<file path="config.mk">
export PLATFORM = ihp-sg13g2
export DESIGN_NAME = wave_seq_ctrl
export DESIGN_NICKNAME = d
export VERILOG_FILES = /design/src/rtl/wave_seq_pkg.sv /design/src/rtl/wave_phase_gen.sv /design/src/rtl/wave_seq_ctrl.sv
export SDC_FILE = /design/constraint.sdc
export NUM_CORES = 1
export LEC_CHECK = 0
export ABC_AREA = 1
export BUFFER_PORTS_ARGS = -buffer_cell sg13g2_buf_2
export CELL_PAD_IN_SITES_DETAIL_PLACEMENT = 0
export CELL_PAD_IN_SITES_GLOBAL_PLACEMENT = 1
export CORE_MARGIN = 24
export CORE_UTILIZATION = 48
export DETAILED_ROUTE_END_ITERATION = 8
export PLACE_DENSITY = 0.8
export SLEW_MARGIN = 20
export SYNTH_ARGS = -nofsm -noshare
export SYNTH_HDL_FRONTEND = slang
export SYNTH_SLANG_ARGS = --single-unit
</file>
<file path="constraint.sdc">
create_clock -name clk -period 1.65 [get_ports clk]
set_input_delay 0.0825 -clock clk [delete_from_list [all_inputs] [get_ports clk]]
set_output_delay 0.0825 -clock clk [all_outputs]
set_load 0.02 [all_outputs]
</file>
<file path="src/rtl/wave_seq_pkg.sv">
// Shared types and constants for the waveform sequencer: state and mode encodings,
// program-entry field layout, and the reset-default entry.
package wave_seq_pkg;

  localparam int unsigned MODE_W = 2;
  localparam int unsigned STEP_W = 4;
  localparam int unsigned PH_W   = 8;
  localparam int unsigned OP_W   = 8;

  // Entry layout is {mode, step, dur}; dur sits at the LSBs and its width is per-instance.
  localparam int unsigned DUR_LSB = 0;

  typedef enum logic [1:0] {
    ST_IDLE = 2'd0,
    ST_LOAD = 2'd1,
    ST_RUN  = 2'd2,
    ST_DONE = 2'd3
  } state_e;

  typedef enum logic [1:0] {
    MODE_ZERO   = 2'b00,
    MODE_SQ_HI  = 2'b01,
    MODE_SQ_MID = 2'b10,
    MODE_RAMP   = 2'b11
  } mode_e;

  localparam logic [MODE_W-1:0] DEF_MODE = MODE_SQ_HI;
  localparam logic [STEP_W-1:0] DEF_STEP = 4'd1;
  localparam int unsigned       DEF_DUR  = 1;

  function automatic int unsigned entry_w(input int unsigned dur_w);
    return MODE_W + STEP_W + dur_w;
  endfunction

endpackage

</file>
<file path="src/rtl/wave_phase_gen.sv">
// 8-bit phase accumulator; a zero step advances by one, wrap_c flags the add carry.
module wave_phase_gen
  import wave_seq_pkg::*;
(
  input  logic              clk,
  input  logic              rst,
  input  logic              clr,
  input  logic              en,
  input  logic [STEP_W-1:0] step,
  output logic [PH_W-1:0]   phase,
  output logic              wrap_c
);

  logic [STEP_W-1:0] eff_step;
  logic [PH_W:0]     sum;

  always_comb begin
    eff_step = (step == '0) ? STEP_W'(1) : step;
    sum      = {1'b0, phase} + (PH_W+1)'(eff_step);
    wrap_c   = en & sum[PH_W];
  end

  always_ff @(posedge clk or negedge rst) begin
    if (!rst) begin
      phase <= '0;
    end else if (clr) begin
      phase <= '0;
    end else if (en) begin
      phase <= sum[PH_W-1:0];
    end
  end

endmodule

</file>
<file path="src/rtl/wave_seq_ctrl.sv">
// Programmable waveform sequencer: plays a table of {mode, step, dur} segments,
// optionally looping, and decodes the phase accumulator into an 8-bit sample.
module wave_seq_ctrl
  import wave_seq_pkg::*;
#(
  parameter  int unsigned NSEG  = 4,
  parameter  int unsigned DUR_W = 8,
  localparam int unsigned SEG_W = $clog2(NSEG),
  localparam int unsigned ENT_W = entry_w(DUR_W)
) (
  input  logic             clk,
  input  logic             rst,
  input  logic             wr_en,
  input  logic [SEG_W-1:0] wr_addr,
  input  logic [ENT_W-1:0] wr_data,
  input  logic             start,
  input  logic             stop,
  input  logic             loop,
  output logic [OP_W-1:0]  op,
  output logic             busy,
  output logic             done,
  output logic [SEG_W-1:0] seg
);

  localparam int unsigned STEP_LSB = DUR_LSB + DUR_W;
  localparam int unsigned MODE_LSB = STEP_LSB + STEP_W;
  localparam logic [ENT_W-1:0] DEF_ENTRY = {DEF_MODE, DEF_STEP, DUR_W'(DEF_DUR)};

  logic [ENT_W-1:0]  tbl [NSEG];
  logic [ENT_W-1:0]  cur;
  logic [MODE_W-1:0] cur_mode;
  logic [STEP_W-1:0] cur_step;
  logic [DUR_W-1:0]  cur_dur;

  state_e            state, state_nxt;
  logic [SEG_W-1:0]  seg_nxt;
  logic [MODE_W-1:0] work_mode, mode_nxt;
  logic [STEP_W-1:0] work_step, step_nxt;
  logic [DUR_W-1:0]  work_dur, dur_nxt;
  logic [DUR_W-1:0]  wrap_cnt, wrap_nxt;
  logic              seg_end;

  logic [PH_W-1:0]   phase;
  logic              wrap_c;
  logic              run;

  // Program table; the entry is only read during LOAD, so live rewrites apply next pass.
  always_ff @(posedge clk or negedge rst) begin
    if (!rst) begin
      for (int unsigned i = 0; i < NSEG; i++) tbl[i] <= DEF_ENTRY;
    end else if (wr_en) begin
      tbl[wr_addr] <= wr_data;
    end
  end

  always_comb begin
    cur      = tbl[seg];
    cur_mode = cur[MODE_LSB +: MODE_W];
    cur_step = cur[STEP_LSB +: STEP_W];
    cur_dur  = cur[DUR_LSB +: DUR_W];
  end

  assign run = (state == ST_RUN);

  wave_phase_gen u_phase (
    .clk    (clk),
    .rst    (rst),
    .clr    (!run),
    .en     (run),
    .step   (work_step),
    .phase  (phase),
    .wrap_c (wrap_c)
  );

  always_ff @(posedge clk or negedge rst) begin
    if (!rst) begin
      state     <= ST_IDLE;
      seg       <= '0;
      work_mode <= '0;
      work_step <= '0;
      work_dur  <= '0;
      wrap_cnt  <= '0;
      busy      <= 1'b0;
      done      <= 1'b0;
    end else begin
      state     <= state_nxt;
      seg       <= seg_nxt;
      work_mode <= mode_nxt;
      work_step <= step_nxt;
      work_dur  <= dur_nxt;
      wrap_cnt  <= wrap_nxt;
      busy      <= (state_nxt != ST_IDLE);
      done      <= (state_nxt == ST_DONE);
    end
  end

  always_comb begin
    state_nxt = state;
    seg_nxt   = seg;
    mode_nxt  = work_mode;
    step_nxt  = work_step;
    dur_nxt   = work_dur;
    wrap_nxt  = wrap_cnt;
    seg_end   = 1'b0;

    case (state)
      ST_IDLE: begin
        if (start && !stop) begin
          state_nxt = ST_LOAD;
          seg_nxt   = '0;
        end
      end
      ST_LOAD: begin
        mode_nxt = cur_mode;
        step_nxt = cur_step;
        dur_nxt  = cur_dur;
        wrap_nxt = '0;
        if (cur_dur == '0) seg_end = 1'b1;
        else               state_nxt = ST_RUN;
      end
      ST_RUN: begin
        if (wrap_c) begin
          wrap_nxt = wrap_cnt + 1'b1;
          if ((DUR_W+1)'(wrap_cnt) + (DUR_W+1)'(1) == (DUR_W+1)'(work_dur)) seg_end = 1'b1;
        end
      end
      ST_DONE: state_nxt = ST_IDLE;
      default: state_nxt = ST_IDLE;
    endcase

    if (seg_end) begin
      if (seg != SEG_W'(NSEG - 1)) begin
        seg_nxt   = seg + 1'b1;
        state_nxt = ST_LOAD;
      end else if (loop) begin
        seg_nxt   = '0;
        state_nxt = ST_LOAD;
      end else begin
        state_nxt = ST_DONE;
      end
    end

    // Abort wins over segment completion; seg keeps its current value.
    if (stop && state != ST_IDLE) begin
      state_nxt = ST_IDLE;
      seg_nxt   = seg;
    end
  end

  always_comb begin
    op = '0;
    if (run) begin
      case (work_mode)
        MODE_SQ_HI:  op = phase[7] ? 8'hFF : 8'h00;
        MODE_SQ_MID: op = phase[6] ? 8'hFF : 8'h00;
        MODE_RAMP:   op = phase;
        default:     op = '0;
      endcase
    end
  end

endmodule
</file>
; After elaboration in Yosys (flattened, before gate mapping)
; Cells that the tools add are included.
[op_classes]
add_sub_neg = 4
magnitude_cmp = 3
n_eq_ne = 10
n_mux = 30
bitwise = 3
reduce_logical = 11
[ops]
columns = operator, count
row1 = bitwise mux 56 bit, 1
row2 = 2-to-1 mux 14 bit, 3
row3 = 2-to-1 mux 8 bit, 5
row4 = binary-select mux 14 bit (select 2 bit), 1
row5 = demux 14 bit (select 2 bit), 1
row6 = one-hot mux 8 bit (3 select lines), 1
row7 = 2-to-1 mux 2 bit, 11
row8 = one-hot mux 8 bit (2 select lines), 1
row9 = equality test 2 bit (second input constant), 5
row10 = adder 8 x 1 -> 9 bit (second input constant), 1
row11 = adder 8 x 4 -> 9 bit, 1
row12 = equality test 9 x 8 -> 1 bit, 1
row13 = adder 8 x 1 -> 8 bit (second input constant), 1
row14 = zero test 8 bit, 1
row15 = >= comparator 3 bit (second input constant), 2
row16 = inverter 2 -> 3 bit, 2
row17 = one-hot mux 2 bit (3 select lines), 1
row18 = nonzero test 2 bit, 3
row19 = equality test 2 x 1 -> 1 bit (second input constant), 2
row20 = zero test 4 bit, 1
row21 = 2-to-1 mux 4 bit, 1
row22 = logical AND 1 bit, 3
row23 = less-than comparator 3 x 1 -> 1 bit (second input constant), 1
row24 = 2-to-1 mux 1 bit, 3
row25 = 8 further kinds, 8
[word_totals]
regBits = 92
inputBits = 22
out_inout_bits = 12
wordCells = 74

; Logic depth before layout (Yosys ltp)
; Gate-level depths: netlist of the first run.
[logic_depth]
depth_word = 10
mapped_depth = 16
mapped_depth_nobuf = 16

; By module
; Synthesis of the first run repeated with hierarchy kept, for this count alone.
[unflattened]
hier_cells = 514
hier_area_um2 = 8110.2
[by_module_without_submodules]
columns = module, instances, cells_per_inst, area_each_um2, seq_area_each_um2
row1 = wave_seq_ctrl, 1, 454, 7253.8, 4115.1
row2 = wave_phase_gen, 1, 60, 856.4, 391.9

; Least setup slack after synthesis of the first run
; OpenSTA, ideal clock, no wires.
[synth_timing]
path_kind = reg2reg
from = register wrap_cnt[0]
to = register seg[1]
setup_time_ns = 0.119
arrival_time_ns = 1.299
required_time_ns = 1.531
path_slack_ns = 0.232
path_stages_with_launch = 15
n_path_buf = 1
synth_period_minus_slack_ns = 1.418
path_cell_list = dfrbpq_1 > buf_8 > nand3_1 > nor2_2 > nand2_1 > xnor2_1 > xnor2_1 > nor2b_1 > o21ai_1 > nor2_1 > nand3_1 > nand2_1 > a21oi_2 > nand2_1 > nand2_2
[synth_between]
elab_chain_len = 6
[synth_lines]
columns = item, line
row1 = start: declaration, wave_seq_ctrl.sv:40  ; logic [DUR_W-1:0] wrap_cnt, wrap_nxt;
row2 = start signal: assignment, wave_seq_ctrl.sv:91  ; wrap_cnt <= wrap_nxt;
row3 = adder 8 x 1 -> 9 bit, wave_seq_ctrl.sv:124  ; if ((DUR_W+1)'(wrap_cnt) + (DUR_W+1)'(1) == (DUR_W+1)'(work_dur)) seg_end = 1'b1;
row4 = equality test 9 x 8 -> 1 bit, wave_seq_ctrl.sv:124
row5 = 2-to-1 mux 1 bit, wave_seq_ctrl.sv:124
row6 = 2-to-1 mux 1 bit, wave_seq_ctrl.sv:122  ; if (wrap_c) begin
row7 = one-hot mux 1 bit (2 select lines), wave_seq_ctrl.sv:106  ; case (state)
row8 = 2-to-1 mux 2 bit, wave_seq_ctrl.sv:131  ; if (seg_end) begin
row9 = end signal: assignment, wave_seq_ctrl.sv:87  ; seg <= seg_nxt;
row10 = end: declaration, wave_seq_ctrl.sv:22  ; output logic [SEG_W-1:0] seg
; No other way between the ends.
; A chain may end at the register's enable or synchronous reset.

; Worst setup path in the final report of the first run
[layout_timing]
from = register wrap_cnt[1]
to = register seg[1]
; Same word-level chain as after synthesis.

==> results of run 1 <==
-- synth_stat cells, types with 2 or more instances --
| master | number | share of area |
|---|---|---|
| dfrbpq_1 | 92 | 0.56 |
| a221oi_1 | 10 | 0.018 |
| xor2_1 | 5 | 0.0091 |
| nor3_1 | 16 | 0.018 |
| xnor2_1 | 8 | 0.015 |
| nor2_1 | 44 | 0.040 |
| buf_2 | 4 | 0.0045 |
| nand3_1 | 12 | 0.014 |
| a22oi_1 | 3 | 0.0041 |
| nand2b_1 | 3 | 0.0034 |
| nand2_2 | 11 | 0.015 |
| buf_1 | 16 | 0.015 |
| nor2_2 | 5 | 0.0068 |
| or2_1 | 2 | 0.0023 |
| nand2_1 | 91 | 0.083 |
| a21oi_1 | 32 | 0.036 |
| nor2b_1 | 9 | 0.010 |
| inv_1 | 51 | 0.035 |
| nand4_1 | 5 | 0.0068 |
| o21ai_1 | 77 | 0.087 |
| inv_4 | 2 | 0.0027 |
-- placed cells by master (no fill, tap or decap) --
cell type	instances
dfrbpq_1	87
nand2_1	86
o21ai_1	77
buf_1	68
inv_1	53
nor2_1	44
buf_2	36
a21oi_1	32
nand2_2	16
nor3_1	16
buf_8	16
dlygate4sd3_1	15
nand3_1	12
a221oi_1	10
nor2b_1	9
xnor2_1	8
nor2_2	5
xor2_1	5
nand4_1	5
dfrbpq_2	5
nand2b_1	3
a22oi_1	3
or2_1	2
inv_2	2
inv_4	2
buf_4	2
nor3_2	1
a21oi_2	1
and4_2	1
nor4_1	1
-- registers in the layout (all words and copies together) (netlist names) --
name,cells
tbl,56
work_dur,8
state,2
done,1
wrap_cnt,8
u_phase.phase,8
busy,1
seg,2
work_mode,2
work_step,4
-- area by class of cell --
class                           instances  area [um^2]
Fill cell                             871         6710
Sequential cell                        92         4520
Multi-Input combinational cell        337         3020
Timing Repair Buffer                  120         1080
Clock buffer                           17          392
Inverter                               53          303
Clock inverter                          4         21.8
-- worst max-delay path, delay by kind of cell (launching register included) --
family,cells,cell delay (ns)
compound gates,2,0.19
xor+xnor,1,0.18
flops,1,0.20
simple gates,9,0.92
-- path summary, 6_finish.rpt --
path / from / to / slack (ns) / cells past startpoint
max: wrap_cnt[1]$_DFFE_PN0P_ / seg[1]$_DFFE_PN0N_ / 0.05 / 12
min: rst / tbl[6]$_DFFE_PN0P_ / 0.02 / 1
max reg2reg: wrap_cnt[1]$_DFFE_PN0P_ / seg[1]$_DFFE_PN0N_ / 0.05 / 12
min reg2reg: tbl[4]$_DFFE_PN0P_ / tbl[4]$_DFFE_PN0P_ / 0.29 / 2
max in group asynchronous: rst / work_dur[3]$_DFFE_PN0P_ / 1.11 / 3
min in group clk: wr_en / tbl[5]$_DFFE_PN0P_ / 0.07 / 3
-- logic make-up after synthesis --
| group | count (synthesis) | share of synthesized area |
|---|---|---|
| XOR/XNOR | 13 | 0.0236 |
| flip-flops | 92 | 0.563 |
| AO/OA/AOI/OAI | 123 | 0.148 |
| buffers and inverters | 75 | 0.0612 |
| AND/OR/NAND/NOR | 201 | 0.204 |
-- through the flow --
stage          area (um^2)  setup slack, ns
2_1_floorplan         8000            0.232
3_3_place_gp          8530           0.0903
3_5_place_dp          8530           0.0307
4_1_cts               9190           0.0194
5_1_grt               9330          -0.0983
6_report              9330           0.0506
-- layer usage --
metal / vias to the layer above / GRT usage / wire length, um
Metal3: 51 / 0.110 / 6710
Metal4: 0 / 0 / 274
Metal5: - / 0 / 0
Metal1: 1976 / - / -
Metal2: 1666 / 0.156 / 7540
-- power groups by stage --
stage / clock network, uW / logic, uW / registers [uW]
floorplan: 0 / 472 / 3600
global placement: 0 / 666 / 3650
detailed placement: 0 / 687 / 3650
CTS: 1300 / 714 / 3630
global route: 1400 / 854 / 3660
finish: 1270 / 751 / 3630
-- what timing repair did --
action	4_1_cts	5_1_grt
hold buffers	15	0
endpoints found under the setup margin	0	13
endpoints found under the hold margin	53	0
setup buffers	0	14
resized for setup	0	14
==> summary.md, run 1 <==
| Metric | Value |
|---|---|
| Worst setup EP type | `flip-flop` |
| Die Span Y | `around 180 um` |
| Nets | `around 640` |
| Net Sw Power | `about 1100 uW` |
| DIE AREA | `~31000 um^2` |
| Port bufs | `33` |
| Startpoint Class | `flip-flop` |
| Headroom to the max-slew limit | `0.859` |
| Status | `finished, violations left` |
| CTS sink count | `between 90 and 100` |
| Post-route ant nets | `0` |
| Rows | `33` |
| CTS H-Tree Depth | `4` |
| Final cycle utilization of the critical path | `0.969` |
| Final Hold Slack | `0.0162 ns` |
| Starting DRT DRC Count | `152` |
| Pwr dens | `~610 nW/um^2` |
| WS Path Type | `flip-flop to flip-flop` |
| Routed WL | `14500 um` |
| GRT Residual Overflow | `0` |
| Residual DRC count | `0` |
| WP data arrival | `between 1.5 and 2 ns` |
| Max Cap Violations | `0` |
| Share of layout cells above drive strength 1 | `0.140` |
| # IOs | `34` |
| Peak VDD IR | `10.7 mV` |
| GRT Total Usage | `0.0655` |
| WP data required | `around 1.9 ns` |
| Synth Register Bits | `just over 90` |
| Layout overhead on the synthesized area | `16.7%` |
| Mean post-synth cell area | `roughly 16 um^2` |
| Inst Count DP | `about 570` |
| Initial Utilization | `0.499` |
| Register area share after synthesis | `0.563` |
| CTS root buffer | `buf_4` |
| CP peak stage delay | `0.20 ns` |
| Largest net degree at the start of global routing | `17` |
| Clock latency on the worst-skew pair | `0.33 ns` |
| Gp weighted congestion | `between 0.5 and 0.6` |
| Failing checks | `fanout limit` |
| Yosys warnings | `1` |
| CP max FO | `4` |
| Setup TNS Final | `0 ns` |
| Number of global-route vias before repair | `just under 4000` |
| Slew Limit Fails | `0` |
| Post-synth top flop | `dfrbpq_1` |
| P_int | `between 4000 and 5000 uW` |
| Net count after synthesis | `between 500 and 600` |
| CP max stage cell | `dfrbpq_2` |
| Tapcells | `0` |
| Ant diodes | `0` |
| First-pass DRT Iterations | `4` |
| Final hold vios | `0` |
| Tot Pwr | `between 5000 and 6000 uW` |
| Die X | `177 um` |
| FMAX | `0.625 GHz` |
| Finished Core Util | `0.582` |
| Finish-stage setup viols | `0` |
| TritonCTS clock tree | `done` |
| Logic pwr share | `0.133` |
| Clock Power Share | `0.225` |
| Most used cell, CP | `nand3_1` |
| Sw frac | `0.199` |
| Unrepaired setup endpoints after global routing | `yes` |
| Worst hold-check path type | `input pin to asynchronous set/reset pin` |
| CTS max path bufs | `2` |
| Power share of the sequential group | `0.642` |
| Initial antenna violation count | `0` |
| Max-fanout violation count | `1` |
| First-pass GRT wire length | `approximately 24000 um` |
| Final HPWL DP | `11000 um` |
| Core footprint | `about 16000 um^2` |
| Leakage | `approximately 0.47 uW` |
| Actual slew at the worst max-slew pin | `~0.35 ns` |
| CTS clock-pin slew for the worst setup and hold paths | `0.03 ns` |
| Via density | `around 5.9` |
| Unique cell type count in the Yosys netlist | `27` |
| Crit-path cells | `nand3_1 -> nor2_2 -> nand3_1 -> xnor2_1 -> o21ai_1 -> nand3_1 -> nor2_1 -> nand3_1 -> nand2_1 -> a21oi_2 -> nand2_2 -> nand2_2` |
| DR WL/cell | `23.3 um` |
| Crit path time final | `roughly 1.6 ns` |
| Via count | `between 3000 and 4000` |
| Mapped Area | `roughly 8000 um^2` |
| Cells after synthesis | `a little over 500` |
| Layout Cells excl Fill | `around 620` |
| Skew final | `~0.0046 ns` |
| Num CTS Buffers | `17` |
Power figures use the tool's default switching activity.
==> inputs of run 2 (changes only) <==
- clock period: 1.65 -> 1.8 ns (I/O delays scaled with it)
==> run 2 against run 1 <==
Compared with the run above:
- fmax is 0.37% lower
- clock power is 7% lower
- critical endpoint unchanged
- routed wire length shrank 2.7%
- via count decreased by 2.2%
- the run still ends with fanout limit unresolved
- die area unchanged
- critical path depth increased by 4
==> summary.md, run 2 (synthesis gave the netlist of run 1 again) <==
| Metric | Value |
|---|---|
| Max reg flops | `56 (unchanged)` |
| Routing usage on Metal3 | `0.109 (-0.00145)` |
| Num CTS Buffers | `17 (unchanged)` |
| Residual DRC count | `0 (unchanged)` |
| CTS root buffer | `buf_4` |
| Clock latency on the worst-skew pair | `0.34 ns (about the same)` |
| CP endpoint | `seg[1]$_DFFE_PN0N_` |
| GRT Residual Overflow | `0 (unchanged)` |
| Post-Place Cell Area | `8470 um^2 (-0.81%)` |
| Post-route ant nets | `0 (unchanged)` |
| CTS H-Tree Depth | `4 (unchanged)` |
| Layout Cells excl Fill | `603 (-3.2%)` |
| First-pass GRT wire length | `23000 um (-2.8%)` |
| Skew final | `0.00729 ns (+0.00269 ns)` |
| Worst hold path depth | `3` |
| Hold wc startpoint | `wr_en` |
| Initial Utilization | `0.499 (unchanged)` |
| Final Hold Slack | `0.0275 ns (+0.0113 ns)` |
| Status | `finished, violations left` |
| GRT Total Usage | `0.0637 (-0.00177)` |
| Final HPWL DP | `10900 um (-0.85%)` |
| Initial antenna violation count | `0 (unchanged)` |
| WP data required | `2.02 ns (+0.15 ns)` |
| CTS max path bufs | `2 (unchanged)` |
| Largest net degree at the start of global routing | `17 (unchanged)` |
| FMAX | `0.623 GHz (-0.37%)` |
| # IOs | `34 (unchanged)` |
| Port bufs | `33 (unchanged)` |
| Nets | `623 (-3.1%)` |
| Worst hold-check path type | `input pin to flip-flop` |
| CTS clock-pin slew for the worst setup and hold paths | `0.04 ns (about the same)` |
| Core footprint | `16000 um^2 (unchanged)` |
| Final cycle utilization of the critical path | `0.892 (-0.0775)` |
| WS Path Type | `flip-flop to flip-flop` |
| Worst setup EP type | `flip-flop` |
| R2r startpoint | `work_step[3]$_DFFE_PN0P_` |
| Gp weighted congestion | `0.502 (about the same)` |
| Ant diodes | `0 (unchanged)` |
| Metal2 Use GR | `0.150 (-0.00621)` |
| Starting DRT DRC Count | `130 (-14%)` |
| Routed WL | `14100 um (-2.7%)` |
| DIE AREA | `31400 um^2 (unchanged)` |
| Rows | `33 (unchanged)` |
| Finish-stage setup viols | `0 (unchanged)` |
| Leakage | `0.476 uW (+1.3%)` |
| Biggest register | `tbl` |
| Headroom to the max-slew limit | `0.862 (+0.00234)` |
| Startpoint Class | `flip-flop` |
| CTS sink count | `92 (unchanged)` |
| Final Cell Area | `9160 um^2 (-1.9%)` |
| Layout overhead on the synthesized area | `14.5%` |
| Reg-to-reg endpoint | `seg[1]$_DFFE_PN0N_` |
| DR WL/cell | `23.5 um (+0.58%)` |
| Metal4 global-route usage | `0 (unchanged)` |
| Via count | `3610 (-2.2%)` |
| TritonCTS clock tree | `done` |
| Finished Core Util | `0.571 (-0.0109)` |
| WP data arrival | `1.83 ns (about the same)` |
| Peak VDD IR | `9.80 mV (-8.4%)` |
| Inst Count DP | `564 (-1.6%)` |
| CP max FO | `4 (unchanged)` |
| Actual slew at the worst max-slew pin | `0.347 ns (-0.00588 ns)` |
| Most utilized layer in the global route result | `Metal2` |
| Tapcells | `0 (unchanged)` |
| Commonest cells after routing, fill and taps aside | `nand2_1, dfrbpq_1, o21ai_1, inv_1, buf_1` |
| Final hold vios | `0 (unchanged)` |
| Die X | `177 um (unchanged)` |
| Number of global-route vias before repair | `3761 (-2.6%)` |
| Launch point of the critical path | `work_step[3]$_DFFE_PN0P_` |
| Max Cap Violations | `0 (unchanged)` |
| R2R cell count | `16 (+4)` |
| Max-fanout violation count | `1 (unchanged)` |
| Reg2Reg Setup Slack | `0.19 ns (+0.14 ns)` |
| Share of layout cells above drive strength 1 | `0.128 (-0.0120)` |
| Crit path time final | `1.61 ns (+0.00589 ns)` |
| First-pass DRT Iterations | `4 (unchanged)` |
| Pwr dens | `563 nW/um^2 (-7.0%)` |
| Slew Limit Fails | `0 (unchanged)` |
| Tot Pwr | `5150 uW (-8.7%)` |
| Failing checks | `fanout limit` |
| Via density | `5.99 (+0.99%)` |
| Die Span Y | `177 um (unchanged)` |
-- run 2: changes by cell type in the layout (fill, tap and decap cells not counted) --
cell,change
inv_2,-2
buf_4,-1
nand2_2,-3
buf_2,-2
buf_1,-17
nand2_1,+3
inv_1,+2
dfrbpq_1,+2
dfrbpq_2,-2
-- run 2: worst max-delay path, cell delays in order (launching register included) --
cell and delay (ns):
dfrbpq_2 0.19, inv_1 0.05, nand2_2 0.05, nand2_2 0.04, nand3_1 0.12, nand2_2 0.07, nand2_2 0.06, nand2_2 0.04
nand2_2 0.05, nand2_2 0.04, nand3_1 0.13, nor3_2 0.17, nand3_1 0.17, nand2_1 0.09, a21oi_2 0.09, nand2_1 0.06
nand2_2 0.04
-- run 2: power breakdown --
part | internal (uW) | total [uW] | switching (uW)
clock | 677 | 1180 | 504
sequential | 3180 | 3330 | 144
combinational | 267 | 645 | 378
total | 4130 | 5150 | 1030
-- run 2: per-layer routing --
metal	vias up	wire, um
Metal3	48	6750
Metal2	1629	7280
Metal1	1929	-
Metal4	4	101
Metal5	-	9
-- run 2: how the worst min path moves through the flow --
| stage | to | slack [ns] |
|---|---|---|
| final | tbl[5]$_DFFE_PN0P_ | 0.03 |
| after global routing | tbl[5]$_DFFE_PN0P_ | 0.01 |
| after CTS | tbl[5]$_DFFE_PN0P_ | 0.01 |
| after detailed placement | tbl[54]$_DFFE_PN1P_ | 0.26 |
| after global placement | tbl[54]$_DFFE_PN1P_ | 0.26 |
| after floorplan | tbl[14]$_DFFE_PN1P_ | 0.17 |
-- run 2: area by class of cell --
class	count	area (um^2)
clock buffer	17	392
sequential	92	4510
inverter	53	299
clock inverter	4	21.8
timing repair buffer	100	924
fill	896	6890
multi-input combinational	337	3010
-- run 2: what timing repair did --
| action | 4_1_cts | 5_1_grt |
|---|---|---|
| hold endpoints to repair | 56 | 0 |
| hold buffers | 15 | 0 |
| gates resized for setup | 0 | 5 |
| setup endpoints to repair | 0 | 2 |
| setup buffers | 0 | 3 |
-- run 2: per-stage QoR --
step | setup TNS [ns] | setup WS [ns]
after global routing | -0.000441 | -0.000441
final | 0 | 0.195
after floorplan | 0 | 0.382
after detailed placement | 0 | 0.205
after CTS | 0 | 0.193
after global placement | 0 | 0.247
==> inputs of run 3 (changes only) <==
- BUFFER_PORTS_ARGS: -buffer_cell sg13g2_buf_2 -> -buffer_cell sg13g2_buf_4
==> run 3 against run 2 <==
Compared with the run above:
- core utilization increased by 1.3 points
- global-route usage is essentially flat
- the flow still finishes with violations (fanout limit)
- worst hold slack worse by 0.022 ns
- power is essentially flat
- highest routed layer is now Metal4
- flip-flop and latch count stayed put
- register-to-register slack is essentially flat
- largest cell class unchanged
- via count barely moved
==> summary.md, run 3 (synthesis gave the netlist of run 1 again) <==
| Metric | Value |
|---|---|
| Status | `finished, violations left` |
| Failing checks | `fanout limit` |
| Sw frac | `0.198 (-0.000675)` |
| CP max stage cell | `dfrbpq_1` |
| Via count | `3613 (+0.083%)` |
| Skew final | `0.00349 ns (-0.00380 ns)` |
| FMAX | `0.622 GHz (-0.15%)` |
| WP data required | `2.02 ns (about the same)` |
| P_int | `4130 uW (about the same)` |
| Finished Core Util | `0.583 (+0.0127)` |
| Crit-path cells | `xor2_1 -> nand3_1 -> nand2_1 -> nand2_2 -> nand2_2 -> nand2_2 -> nand2_2 -> nand3_1 -> nor3_2 -> nand3_1 -> nand2_2 -> nand2_2 -> nand3_1 -> nand2_2` |
| Commonest cells after routing, fill and taps aside | `nand2_1, dfrbpq_1, o21ai_1, inv_1, buf_1` |
| Initial antenna violation count | `0 (unchanged)` |
| Worst hold-check path type | `input pin to flip-flop` |
| Metal4 global-route usage | `0 (unchanged)` |
| Metal2 Use GR | `0.150 (about the same)` |
| Setup TNS Final | `0 ns (unchanged)` |
| Max reg flops | `56 (unchanged)` |
| Pwr dens | `550 nW/um^2 (-2.2%)` |
| Worst setup EP type | `flip-flop` |
| Final cycle utilization of the critical path | `0.893 (+0.00135)` |
| Routed WL | `14100 um (-0.63%)` |
| Most used cell, CP | `nand2_2` |
| Post-route ant nets | `0 (unchanged)` |
| First-pass DRT Iterations | `4 (unchanged)` |
| WS Path Type | `flip-flop to flip-flop` |
| WP data arrival | `1.83 ns (about the same)` |
| Largest net degree at the start of global routing | `17 (unchanged)` |
| GRT Total Usage | `0.0642 (+0.000474)` |
| CTS root buffer | `buf_4` |
| CTS max path bufs | `2 (unchanged)` |
| Core footprint | `16000 um^2 (unchanged)` |
| CTS clock-pin slew for the worst setup and hold paths | `0.04 ns (about the same)` |
| Residual DRC count | `0 (unchanged)` |
| CP peak stage delay | `0.23 ns (+0.04 ns)` |
| Most utilized layer in the global route result | `Metal2` |
| Routing usage on Metal3 | `0.110 (+0.00156)` |
| Nets | `626 (+0.48%)` |
| Via density | `5.96 (-0.41%)` |
| Rows | `33 (unchanged)` |
| Peak VDD IR | `22.4 mV (+130%)` |
| Clock latency on the worst-skew pair | `0.34 ns (about the same)` |
| Max Cap Violations | `0 (unchanged)` |
| Finish-stage setup viols | `0 (unchanged)` |
| Final HPWL DP | `11100 um (+1.3%)` |
| Unrepaired setup endpoints after global routing | `no` |
| Crit path time final | `1.61 ns (+0.00243 ns)` |
| Die Span Y | `177 um (unchanged)` |
| Headroom to the max-slew limit | `0.880 (+0.0181)` |
| Initial Utilization | `0.499 (unchanged)` |
| Max-fanout violation count | `1 (unchanged)` |
| DIE AREA | `31400 um^2 (unchanged)` |
| CTS sink count | `92 (unchanged)` |
| Actual slew at the worst max-slew pin | `0.302 ns (-0.0454 ns)` |
| CP max FO | `4 (unchanged)` |
| Port bufs | `33 (unchanged)` |
| Clock Power Share | `0.230 (about the same)` |
| Startpoint Class | `flip-flop` |
| Final hold vios | `0 (unchanged)` |
| Leakage | `0.475 uW (-0.19%)` |
| Biggest register | `tbl` |
| Share of layout cells above drive strength 1 | `0.124 (-0.00393)` |
| GRT Residual Overflow | `0 (unchanged)` |
| TritonCTS clock tree | `done` |
| Layout overhead on the synthesized area | `17.0%` |
| # IOs | `34 (unchanged)` |
| Tapcells | `0 (unchanged)` |
| Power share of the sequential group | `0.645 (about the same)` |
| Gp weighted congestion | `0.501 (-0.16%)` |
| Slew Limit Fails | `0 (unchanged)` |
| Num CTS Buffers | `17 (unchanged)` |
| Logic pwr share | `0.125 (about the same)` |
| DR WL/cell | `23.2 um (-1.1%)` |
| Ant diodes | `0 (unchanged)` |
| Die X | `177 um (unchanged)` |
| Number of global-route vias before repair | `3825 (+1.7%)` |
| Net Sw Power | `1020 uW (-0.34%)` |
| CTS H-Tree Depth | `4 (unchanged)` |
| First-pass GRT wire length | `23500 um (+2.0%)` |
| Starting DRT DRC Count | `145 (+12%)` |
run 3: layout make-up:
| type | instances | area (um^2) |
|---|---|---|
| multi-input combinational | 337 | 3000 |
| timing repair buffer | 103 | 1140 |
| sequential | 92 | 4510 |
| clock inverter | 4 | 21.8 |
| fill | 855 | 6680 |
| inverter | 53 | 299 |
| clock buffer | 17 | 392 |
run 3: metrics by stage:
stage	instance area, um^2	cells	power [uW]	setup WS [ns]	hold slack, ns
6_report	9360	606	5150	0.192	0.00524
5_1_grt	9360	606	5380	0.0189	0.00766
4_1_cts	9350	605	5190	0.145	0.00167
3_5_place_dp	8680	568	3980	0.165	0.264
3_3_place_gp	8680	568	3960	0.212	0.261
2_1_floorplan	8000	504	3740	0.382	0.171
run 3: final timing paths:
check,start,slack [ns],depth (start not counted),end
max,work_step[1]$_DFFE_PN0P_,0.19,14,busy$_DFF_PN0_
min reg2reg,tbl[22]$_DFFE_PN1P_,0.29,2,tbl[22]$_DFFE_PN1P_
max reg2reg,work_step[1]$_DFFE_PN0P_,0.19,14,busy$_DFF_PN0_
min in group asynchronous,rst,0.33,2,tbl[26]$_DFFE_PN1P_
max in group asynchronous,rst,0.89,5,tbl[28]$_DFFE_PN1P_
min,wr_addr[0],0.005,3,tbl[33]$_DFFE_PN0P_
run 3: metal layers:
| metal | part of all wire | wire length [um] | vias up |
|---|---|---|---|
| Metal5 | 0 | 0 | - |
| Metal3 | 0.48 | 6800 | 29 |
| Metal2 | 0.50 | 7080 | 1650 |
| Metal4 | 0.012 | 173 | 0 |
| Metal1 | - | - | 1934 |
run 3: power by group through the flow:
| stage | clock, uW | sequential, uW | combinational [uW] |
|---|---|---|---|
| 2_1_floorplan | 0 | 3300 | 432 |
| 3_3_place_gp | 0 | 3350 | 606 |
| 3_5_place_dp | 0 | 3360 | 622 |
| 4_1_cts | 1210 | 3330 | 649 |
| 5_1_grt | 1290 | 3350 | 738 |
| 6_report | 1180 | 3320 | 645 |
run 3: what timing repair did:
action,in CTS,in global routing
endpoints found under the hold margin,55,0
setup buffers,0,1
resized for setup,0,1
endpoints found under the setup margin,0,4
hold buffers,16,0
run 3: critical path: cells and delay by family (launching register included):
kind | cells | cell delay [ns]
DFF | 1 | 0.23
and+or+nand+nor | 13 | 1.13
xor gates and xnor gates | 1 | 0.15
